## config.mk

```make
export PLATFORM = ihp-sg13g2
export DESIGN_NAME = nibble_serial_adder
export DESIGN_NICKNAME = d
export VERILOG_FILES = /design/src/rtl/nibble_serial_adder_pkg.sv /design/src/rtl/nibble_serial_adder_cla.sv /design/src/rtl/nibble_serial_adder.sv
export SDC_FILE = /design/constraint.sdc
export NUM_CORES = 1
export LEC_CHECK = 0
export ABC_AREA = 0
export BUFFER_PORTS_ARGS = -buffer_cell sg13g2_buf_1
export CORE_ASPECT_RATIO = 1.1
export CORE_MARGIN = 20
export CORE_UTILIZATION = 41
export CTS_CLUSTER_DIAMETER = 50
export DETAILED_ROUTE_END_ITERATION = 8
export SYNTH_ARGS = -nofsm -noshare
export SYNTH_HDL_FRONTEND = slang
export SYNTH_HIERARCHICAL = 1
export SYNTH_SLANG_ARGS = --single-unit
```

## constraint.sdc

```tcl
create_clock -name clk -period 3.9 [get_ports clk]
set_input_delay 0.78 -clock clk [delete_from_list [all_inputs] [get_ports clk]]
set_output_delay 0.78 -clock clk [all_outputs]
set_load 0.005 [all_outputs]
```

## src/rtl/nibble_serial_adder_pkg.sv

```systemverilog
// Shared definitions for the nibble-serial adder: FSM encoding and slice width.
package nibble_serial_adder_pkg;

  localparam int NIBBLE_W = 4;

  typedef enum logic [1:0] {
    IDLE = 2'd0,
    RUN  = 2'd1,
    DONE = 2'd2
  } state_e;

endpackage

```

## src/rtl/nibble_serial_adder_cla.sv

```systemverilog
// nibble_cla: combinational 4-bit carry-lookahead adder slice.
module nibble_cla
  import nibble_serial_adder_pkg::*;
(
  input  logic [NIBBLE_W-1:0] a,
  input  logic [NIBBLE_W-1:0] b,
  input  logic                c,
  output logic [NIBBLE_W-1:0] s,
  output logic                co
);

  logic [NIBBLE_W-1:0] g_s;
  logic [NIBBLE_W-1:0] p_s;
  logic [NIBBLE_W:0]   c_s;

  assign g_s = a & b;
  assign p_s = a ^ b;

  // Every carry is a flat generate/propagate expression of the slice carry-in
  assign c_s[0] = c;
  assign c_s[1] = g_s[0] | (p_s[0] & c);
  assign c_s[2] = g_s[1] | (p_s[1] & g_s[0]) | (p_s[1] & p_s[0] & c);
  assign c_s[3] = g_s[2] | (p_s[2] & g_s[1]) | (p_s[2] & p_s[1] & g_s[0])
                | (p_s[2] & p_s[1] & p_s[0] & c);
  assign c_s[4] = g_s[3] | (p_s[3] & g_s[2]) | (p_s[3] & p_s[2] & g_s[1])
                | (p_s[3] & p_s[2] & p_s[1] & g_s[0])
                | (p_s[3] & p_s[2] & p_s[1] & p_s[0] & c);

  assign s  = p_s ^ c_s[NIBBLE_W-1:0];
  assign co = c_s[NIBBLE_W];

endmodule

```

## src/rtl/nibble_serial_adder.sv

```systemverilog
// Multi-cycle WIDTH-bit adder: one nibble per cycle through a shared CLA slice.
// Optional subtract mode and signed-overflow output: define SERIAL_ADDER_SUB_EN.
module nibble_serial_adder
  import nibble_serial_adder_pkg::*;
#(
  parameter int WIDTH = 16
) (
  input  logic             clk,
  input  logic             rst,
  input  logic             in_valid,
  output logic             in_ready,
  input  logic [WIDTH-1:0] A,
  input  logic [WIDTH-1:0] B,
  input  logic             Cin,
`ifdef SERIAL_ADDER_SUB_EN
  input  logic             Sub,
  output logic             V,
`endif
  output logic             out_valid,
  input  logic             out_ready,
  output logic [WIDTH-1:0] S,
  output logic             Cout,
  output logic             busy
);

  localparam int NIBBLES = WIDTH / NIBBLE_W;
  localparam int IDX_W   = (NIBBLES > 1) ? $clog2(NIBBLES) : 1;
  localparam logic [IDX_W-1:0] LAST_IDX = IDX_W'(NIBBLES - 1);
  localparam logic [IDX_W-1:0] IDX_ONE  = IDX_W'(1);

  state_e              state_r;
  state_e              state_s;
  logic [IDX_W-1:0]    idx_r;
  logic                carry_r;
  logic [WIDTH-1:0]    a_r;
  logic [WIDTH-1:0]    b_r;
  logic [WIDTH-1:0]    s_r;
  logic                cout_r;
  logic                out_valid_r;
  logic                accept_s;
  logic                last_s;
  logic                sub_s;
  logic [NIBBLE_W-1:0] a_nib_s;
  logic [NIBBLE_W-1:0] b_nib_s;
  logic [NIBBLE_W-1:0] sum_nib_s;
  logic                co_nib_s;

`ifdef SERIAL_ADDER_SUB_EN
  assign sub_s = Sub;
`else
  assign sub_s = 1'b0;
`endif

  assign a_nib_s = a_r[idx_r*NIBBLE_W +: NIBBLE_W];
  assign b_nib_s = b_r[idx_r*NIBBLE_W +: NIBBLE_W];

  nibble_cla u_cla (
    .a  (a_nib_s),
    .b  (b_nib_s),
    .c  (carry_r),
    .s  (sum_nib_s),
    .co (co_nib_s)
  );

  // FSM state register
  always_ff @(posedge clk) begin
    if (rst) begin
      state_r <= IDLE;
    end else begin
      state_r <= state_s;
    end
  end

  // Next-state decode plus accept/last-nibble strobes
  always_comb begin
    state_s  = state_r;
    accept_s = 1'b0;
    last_s   = 1'b0;
    case (state_r)
      IDLE: begin
        if (in_valid) begin
          accept_s = 1'b1;
          state_s  = RUN;
        end else begin
          state_s  = IDLE;
        end
      end
      RUN: begin
        if (idx_r == LAST_IDX) begin
          last_s  = 1'b1;
          state_s = DONE;
        end else begin
          state_s = RUN;
        end
      end
      DONE: begin
        if (out_ready) begin
          state_s = IDLE;
        end else begin
          state_s = DONE;
        end
      end
      default: begin
        state_s = IDLE;
      end
    endcase
  end

  // Operand capture, nibble sequencing and result assembly
  always_ff @(posedge clk) begin
    if (rst) begin
      idx_r       <= '0;
      carry_r     <= 1'b0;
      a_r         <= '0;
      b_r         <= '0;
      s_r         <= '0;
      cout_r      <= 1'b0;
      out_valid_r <= 1'b0;
    end else if (accept_s) begin
      // Subtraction is A + ~B + 1, so the inversion and carry-in happen here
      a_r     <= A;
      b_r     <= sub_s ? ~B : B;
      carry_r <= sub_s ? 1'b1 : Cin;
      idx_r   <= '0;
    end else if (state_r == RUN) begin
      s_r[idx_r*NIBBLE_W +: NIBBLE_W] <= sum_nib_s;
      carry_r <= co_nib_s;
      idx_r   <= idx_r + IDX_ONE;
      if (last_s) begin
        cout_r      <= co_nib_s;
        out_valid_r <= 1'b1;
      end
    end else if ((state_r == DONE) && out_ready) begin
      out_valid_r <= 1'b0;
    end
  end

`ifdef SERIAL_ADDER_SUB_EN
  logic v_r;

  // Signed overflow: carry into the MSB differs from the carry out of it
  always_ff @(posedge clk) begin
    if (rst) begin
      v_r <= 1'b0;
    end else if (last_s) begin
      v_r <= (sum_nib_s[NIBBLE_W-1] ^ a_nib_s[NIBBLE_W-1] ^ b_nib_s[NIBBLE_W-1]) ^ co_nib_s;
    end
  end

  assign V = v_r;
`endif

  assign in_ready  = (state_r == IDLE) && !rst;
  assign busy      = (state_r == RUN) || (state_r == DONE);
  assign out_valid = out_valid_r;
  assign S         = s_r;
  assign Cout      = cout_r;

endmodule

```

==> results of run 1 <==
## metal layers
| layer | global-route usage | up-vias |
|---|---|---|
| Metal5 | 0 | - |
| Metal2 | 0.141 | 901 |
| Metal3 | 0.0843 | 9 |
| Metal1 | - | 1186 |
| Metal4 | 0 | 0 |
## flip-flops by register name, indices dropped and copies added (netlist names)
signal,cells
S,16
a_r,16
b_r,16
idx_r,2
state_r,2
Cout,1
carry_r,1
out_valid,1
## power groups by stage
| stage | Sequential, mW | Clock [mW] | Combinational (mW) |
|---|---|---|---|
| 6_report | 0.799 | 0.204 | 0.0926 |
| 5_1_grt | 0.799 | 0.230 | 0.104 |
| 4_1_cts | 0.799 | 0.212 | 0.0934 |
| 3_5_place_dp | 0.810 | 0 | 0.0930 |
| 3_3_place_gp | 0.809 | 0 | 0.0914 |
| 2_1_floorplan | 0.806 | 0 | 0.0720 |
## cells in the mapped netlist (2+ instances only)
master / n / area, sq um
inv_1: 2 / 10.9
buf_2: 4 / 36.3
buf_8: 4 / 94.3
dfrbpq_1: 55 / 2690
nor3_1: 5 / 45.4
o21ai_1: 6 / 54.4
nand2b_2: 2 / 29.0
mux4_1: 8 / 305
nor2_1: 5 / 36.3
buf_1: 7 / 50.8
buf_4: 2 / 29.0
nand2b_1: 6 / 54.4
a21oi_1: 52 / 472
nand2_1: 102 / 740
or2_1: 2 / 18.1
xnor2_1: 8 / 116
## placed cells by master (no fill, tap or decap), drive strengths merged, types with 8 or more instances in the layout
master / count
nand2b: 8
nand2: 102
dfrbpq: 55
a21oi: 53
mux4: 8
xnor2: 8
tiehi: 55
buf: 85
## how the worst min path moves through the flow
stage / from / to / slack (ns)
2_1_floorplan: a_r[4] / a_r[4] / 0.28
3_3_place_gp: S[14] / S[14] / 0.29
3_5_place_dp: Cout / Cout / 0.29
4_1_cts: S[13] / S[13] / 0.30
5_1_grt: S[5] / S[5] / 0.32
6_report: S[14] / S[14] / 0.30
## critical path: cells and delay by family, from the launching register on
kind | cells | cell delay, ns
compound gates | 4 | 0.49
mux | 1 | 0.39
buf+inv | 1 | 0.37
flops | 1 | 0.27
simple gates | 2 | 0.16
xor+xnor | 1 | 0.16
## metrics by stage
| step | total power, mW | hold WS, ns |
|---|---|---|
| finish | 1.10 | 0.298 |
| global route | 1.13 | 0.317 |
| CTS | 1.10 | 0.304 |
| detailed placement | 0.903 | 0.290 |
| global placement | 0.901 | 0.287 |
| floorplan | 0.878 | 0.277 |
## cell type report
type	count	area, sq um	share of cell area
Tie cell	55	399	0.0688
Multi-Input combinational cell	207	2010	0.347
Inverter	2	10.9	0.00188
Clock inverter	1	5.44	0.000938
Sequential cell	55	2690	0.464
Clock buffer	9	131	0.0225
Timing Repair Buffer	76	552	0.0950
## cell families after synthesis
family,after synthesis,synth area share
muxes,9,0.0654
xor gates and xnor gates,9,0.0265
DFF,55,0.546
buffers and inverters,19,0.0448
AOI/OAI and AO/OA,61,0.115
other,1,0.00147
and+or+nand+nor,128,0.201
==> results.cfg, run 1 <==
[detailed_routing]
first_iter_violations = 104
via_per_inst = 5.18
post-route-drc-count = 0
finalWirelength_um = 8770
first_pass_iters = 4
top_layer_used = Metal4
wl_metal2_um = 4830
wl_metal4_um = 34
wl_metal3_um = 3910
postRouteAntennaNets = 0
vias = 2096
wire_per_inst_um = 21.7

[worst_setup_path]
r2r-end = S[7]
endpoint = S[7]
cp-start-kind = register
cp.arrival_ns = 2.09
startpoint = idx_r[0]
max_stage_delay_ns = 0.39
cp_cell_sequence = buf_1 -> mux4_1 -> o21ai_1 -> a21oi_2 -> o21ai_1 -> nand2_1 -> xnor2_1 -> nand2_1 -> a21oi_1
r2r_slack_ns = 1.92
critPathMaxFanout = 8
critical_path_class = register to register
crit_required_ns = 4.01
slowest_stage = mux4_1
cp-end-kind = register
r2r_start = idx_r[0]
reg2reg_depth = 9

[synthesis]
ys_seq_area_frac = 0.546
syn_area_per_cell_sq_um = 17.5
syn_inst = 282
ys_warn_count = 4
yosys.cell_types.count = 28
synthFlopType = dfrbpq_1
syn-cell-area_sq_um = 4940
synth-seq-cells = 55

[flow_run]
cap_violations = 0

[timing]
max_freq_ghz = 0.505
fin_ws_ns = 1.92
final_max_slew_viol_count = 0
final.setup.tns_ns = 0
setup_viol = 0
rsz0062_at_grt = false
fin_crit_ns = 1.98
relSlewSlack = 0.841
drv_fanout = 0
clock_skew_ns = 0.00769
hold_viol = 0
worst_slew_pin_slew_ns = 0.398
fin_crit_sh = 0.508

[placement]
dp_hpwl_um = 7070
placed_area_sq_um = 5670
dpl.cell_count = 395
port_buffers = 56
gp_congestion = 0.514
post-place-ws_ns = 1.91

[clock_network]
numCtsBuffers = 9
cts_max_path_buffers = 2
root_buffer = buf_4
cts_setup_buffers = 0
cts_htree_levels = 3
cts_tree = done
cts_hold_buf = 0
cts_sinks = 55
cts.reportedPaths.clkPinSlew_ns = 0.05
cts_resized = 0
clkLatencyLatePin_ns = 0.24

[cells_and_area]
drive_gt1_frac = 0.0346
utilization = 0.509
syn2layout_area_growth_pct = 17.6
fin_cells = 405
layout.nets = 443
fin_area_sq_um = 5810
num_antenna_cells = 0
fill_cells = 694

[floorplanning]
start_util = 0.432
core_area_sq_um = 11400
die_height_um = 155
io_pins = 57
dieArea_sq_um = 22400
rows = 29
taps = 0
fp.dieW_um = 145

[global_route]
grt_usage = 0.0544
grt_max_degree = 9
overflow = 0
grt_pass1_wl_um = 13800
antenna_found_initial = 0
grt_pass1_vias = 2181

[power]
clkPwrFrac = 0.186
seqPwrFrac = 0.729
p_sw_mw = 0.180
ir_worst_vdd_v = 0.00157
p_int_mw = 0.915
p_comb_frac = 0.084
switching_share = 0.165
power.density_nw_per_um2 = 189
power.leakage_nw = 363

[hold_path]
holdCritPathClass = register to register
hold_depth = 2

[outcome]
status = complete, no violations
Note: power is estimated with default switching activity, not from simulation.
==> run 2: changes to the inputs <==
Settings changed: PLACE_DENSITY set to 0.65.
Clock period 3.9 ns to 1.6 ns, I/O delays scaled along.
==> results.cfg, run 2 (same netlist as run 1, synthesis figures left out) <==
[outcome]
status = complete, no violations

[placement]
dp_hpwl_um = 7500
post-place-ws_ns = -0.0101
port_buffers = 56
gp_congestion = 0.511

[global_route]
busiest_layer = Metal2
grt_max_degree = 9
antenna_found_initial = 0
use_metal2 = 0.152
grt_pass1_vias = 2260
metal3_usage = 0.0846
grt_pass1_wl_um = 14300
grt_usage = 0.0569
metal4_usage = 0
overflow = 0

[floorplanning]
die_height_um = 155
fp.dieW_um = 145
io_pins = 57
start_util = 0.432
dieArea_sq_um = 22400
core_area_sq_um = 11400
rows = 29
taps = 0

[hold_path]
hold_depth = 3
holdCritPathClass = input pin to register
whs_endpoint = a_r[12]
hold_start = A[12]

[worst_setup_path]
r2r_slack_ns = 0.11
critPathMaxFanout = 6
cp-start-kind = register
cp.arrival_ns = 1.60
reg2reg_depth = 9
critical_path_class = register to register
r2r_start = idx_r[0]
crit_required_ns = 1.71
r2r-end = S[7]
cp-end-kind = register

[clock_network]
cts_htree_levels = 3
numCtsBuffers = 9
cts_sinks = 55
cts.reportedPaths.clkPinSlew_ns = 0.05
cts_max_path_buffers = 2
cts_tree = done
root_buffer = buf_4
clkLatencyLatePin_ns = 0.24

[timing]
drv_fanout = 0
fin_ws_ns = 0.108
final.setup.tns_ns = 0
max_freq_ghz = 0.670
final_max_slew_viol_count = 0
fin_crit_sh = 0.933
setup_viol = 0
hold_viol = 0
worst_slew_pin_slew_ns = 0.274
relSlewSlack = 0.891
rsz0062_at_grt = false
fin_crit_ns = 1.49
clock_skew_ns = 0.00356

[cells_and_area]
final_cell_mix = nand2_1 (102), buf_1 (82), tiehi (55)
final_common_cell = nand2_1
drive_gt1_frac = 0.0413
fill_cells = 703
multiInputGateArea_sq_um = 2010
utilization = 0.513
syn2layout_area_growth_pct = 18.7
seqCellArea_sq_um = 2700
num_antenna_cells = 0
layout.nets = 450

[detailed_routing]
first_iter_violations = 103
via_per_inst = 5.14
wl_metal3_um = 3870
wire_per_inst_um = 22.0
vias = 2117
first_pass_iters = 4
wl_metal4_um = 70
wl_metal2_um = 5100
postRouteAntennaNets = 0
finalWirelength_um = 9040
post-route-drc-count = 0

[power]
power.leakage_nw = 357
ir_worst_vdd_v = 0.00420
power.total_mw = 2.67
power.density_nw_per_um2 = 456

[flow_run]
cap_violations = 0
[run 2: changes by cell type in the layout (fill, tap and decap cells not counted)]
cell	change
dfrbpq_2	+2
dfrbpq_1	-2
buf_2	+1
buf_1	+6
[run 2: per-layer routing]
layer	share of wire	vias to the layer above
Metal5	0	-
Metal4	0.0077	0
Metal3	0.43	12
Metal2	0.56	905
Metal1	-	1200
[run 2: worst max-delay path by stage]
stage / cells past startpoint / endpoint / start / slack, ns
2_1_floorplan: 10 / S[3] / idx_r[0] / 0.05
3_3_place_gp: 8 / S[15] / idx_r[0] / 0.08
3_5_place_dp: 8 / S[7] / idx_r[0] / -0.01
4_1_cts: 8 / S[7] / idx_r[0] / 0.07
5_1_grt: 9 / S[3] / idx_r[0] / 0.002
6_report: 9 / S[7] / idx_r[0] / 0.11
[run 2: power by group]
part | switching (mW) | internal [mW]
Combinational | 0.131 | 0.0993
Sequential | 0.0254 | 1.92
Clock | 0.282 | 0.209
Total | 0.438 | 2.23
[run 2: worst max-delay path: stages (launching register included)]
cell and delay, ns:
dfrbpq_2 0.24, buf_1 0.11, mux4_1 0.26, a22oi_1 0.11, a21oi_2 0.12, o21ai_1 0.11
nand2_1 0.08, xnor2_1 0.16, nand2_1 0.09, a21oi_1 0.08
[run 2: what timing repair did]
action                                 4_1_cts  5_1_grt
gates resized for setup                      1        1
setup buffers                                0        4
setup endpoints to repair                    1        3
hold buffers                                 0        0
pin swaps                                    0        2
endpoints found under the hold margin        0        0
[run 2: through the flow]
stage | instance area (sq um) | hold slack [ns] | instances
final | 5860 | 0.242 | 412
after global routing | 5860 | 0.221 | 412
after CTS | 5830 | 0.229 | 408
after detailed placement | 5690 | 0.288 | 398
after global placement | 5690 | 0.287 | 398
after floorplan | 5330 | 0.277 | 336
[run 2: area by class of cell]
type,count,share of cell area
inverter,2,0.00186
clock inverter,1,0.000929
sequential,55,0.460
timing repair buffer,83,0.103
clock buffer,9,0.0223
tie,55,0.0681
multi-input combinational,207,0.344
==> run 3: changes to the inputs <==
Settings changed: CORE_UTILIZATION 41 to 50, PLACE_DENSITY 0.65 to 0.78.
==> results.cfg, run 3 (same netlist as run 1, synthesis figures left out) <==
[floorplanning]
io_pins = 57
core_area_sq_um = 9290
fp.dieW_um = 135
taps = 0
rows = 26
start_util = 0.531
dieArea_sq_um = 19400
die_height_um = 144

[worst_setup_path]
r2r_slack_ns = 0.11
cp_cell_sequence = buf_1 -> mux4_1 -> a22oi_1 -> a21oi_2 -> o21ai_1 -> nand2_1 -> xnor2_1 -> nand2_1 -> a21oi_1
crit_required_ns = 1.70
critPathMaxFanout = 6
r2r_start = idx_r[0]
slowest_stage = mux4_1
cp.arrival_ns = 1.59
max_stage_delay_ns = 0.26
reg2reg_depth = 9
cp-start-kind = register
critical_path_class = register to register
r2r-end = S[7]
path_common_cell = nand2_1
cp_num_buf_inv = 1
cp-end-kind = register
cp_top_family = compound AO/OA/AOI/OAI gates

[detailed_routing]
wl_metal3_um = 3560
vias = 2258
wl_metal4_um = 257
via_per_inst = 5.44
wire_per_inst_um = 22.0
finalWirelength_um = 9130
wl_metal2_um = 5250
post-route-drc-count = 0
first_pass_iters = 4
first_iter_violations = 118
postRouteAntennaNets = 0

[power]
power.total_mw = 2.68
power.leakage_nw = 227
p_int_mw = 2.24
power.density_nw_per_um2 = 453
switching_share = 0.164
p_sw_mw = 0.440
seqPwrFrac = 0.728
clkPwrFrac = 0.183
ir_worst_vdd_v = 0.00474
p_comb_frac = 0.089

[timing]
rsz0062_at_grt = false
max_freq_ghz = 0.670
final_max_slew_viol_count = 0
clock_skew_ns = 0.00336
relSlewSlack = 0.899
final.setup.tns_ns = 0
drv_fanout = 0
worst_slew_pin_slew_ns = 0.253
hold_viol = 0
hold_slack_ns = 0.247
setup_viol = 0
fin_crit_sh = 0.933
fin_crit_ns = 1.49

[hold_path]
holdCritPathClass = input pin to register
whs_endpoint = b_r[6]
hold_start = B[6]
hold_depth = 3

[clock_network]
cts_tree = done
cts_sinks = 55
root_buffer = buf_4
cts_hold_buf = 0
clkLatencyLatePin_ns = 0.23
numCtsBuffers = 9
cts_htree_levels = 3
cts_max_path_buffers = 2
cts.reportedPaths.clkPinSlew_ns = 0.05

[placement]
port_buffers = 56
placed_area_sq_um = 5730
gp_congestion = 0.504
dp_hpwl_um = 7420

[global_route]
overflow = 0
antenna_found_initial = 0
grt_pass1_wl_um = 14100
grt_pass1_vias = 2209
grt_usage = 0.0648
grt_max_degree = 9

[cells_and_area]
syn2layout_area_growth_pct = 19.8
fin_area_sq_um = 5910
utilization = 0.636
final_cell_mix = nand2_1 (102), buf_1 (84), tiehi (55)
multiInputGateArea_sq_um = 2010
drive_gt1_frac = 0.0434
num_antenna_cells = 0
layout.nets = 453
seqCellArea_sq_um = 2700
fill_cells = 503
final_common_cell = nand2_1

[outcome]
status = complete, no violations

[flow_run]
cap_violations = 0
run 3: cell count changes in the layout (fill, tap and decap cells not counted), sizes merged:
| cell | change |
|---|---|
| buf | +3 |
run 3: how the worst max path moves through the flow:
| stage | cells after the start | slack (ns) | endpoint | start |
|---|---|---|---|---|
| 2_1_floorplan | 10 | 0.05 | S[3] | idx_r[0] |
| 3_3_place_gp | 8 | 0.08 | S[15] | idx_r[0] |
| 3_5_place_dp | 9 | -0.02 | S[7] | idx_r[0] |
| 4_1_cts | 9 | 0.06 | S[7] | idx_r[0] |
| 5_1_grt | 9 | 0.005 | S[7] | idx_r[0] |
| 6_report | 9 | 0.11 | S[7] | idx_r[0] |
run 3: power by group through the flow:
stage / combinational [mW] / clock [mW] / sequential [mW]
3_3_place_gp: 0.223 / 0 / 1.98
4_1_cts: 0.231 / 0.507 / 1.95
5_1_grt: 0.264 / 0.553 / 1.95
6_report: 0.239 / 0.491 / 1.95
2_1_floorplan: 0.176 / 0 / 1.97
3_5_place_dp: 0.229 / 0 / 1.98
run 3: tightest hold or removal path, delay by kind of cell:
family,cells,cell delay [ns]
simple gates,1,0.03
compound gates,1,0.05
buf+inv,1,0.05
run 3: final cells by class:
class,count,area share
Clock buffer,9,0.0221
Multi-Input combinational cell,207,0.340
Inverter,2,0.00184
Sequential cell,55,0.456
Clock inverter,1,0.000920
Tie cell,55,0.0675
Timing Repair Buffer,86,0.111
run 3: repair_timing:
action / CTS / global route
pin swaps: 0 / 0
setup buffers: 0 / 4
setup endpoints to repair: 2 / 3
gates resized for setup: 1 / 1
run 3: layer usage:
metal / share of wire / vias to the layer above / track usage
Metal2: 0.58 / 1002 / 0.179
Metal4: 0.028 / 5 / 0
Metal1: - / 1205 / -
Metal3: 0.39 / 46 / 0.0895
Metal5: 0.0067 / - / 0
run 3: per-stage QoR:
stage | instances | setup slack, ns
floorplan | 336 | 0.0504
global placement | 401 | 0.0846
detailed placement | 401 | -0.0243
CTS | 411 | 0.0561
global route | 415 | 0.00523
finish | 415 | 0.107
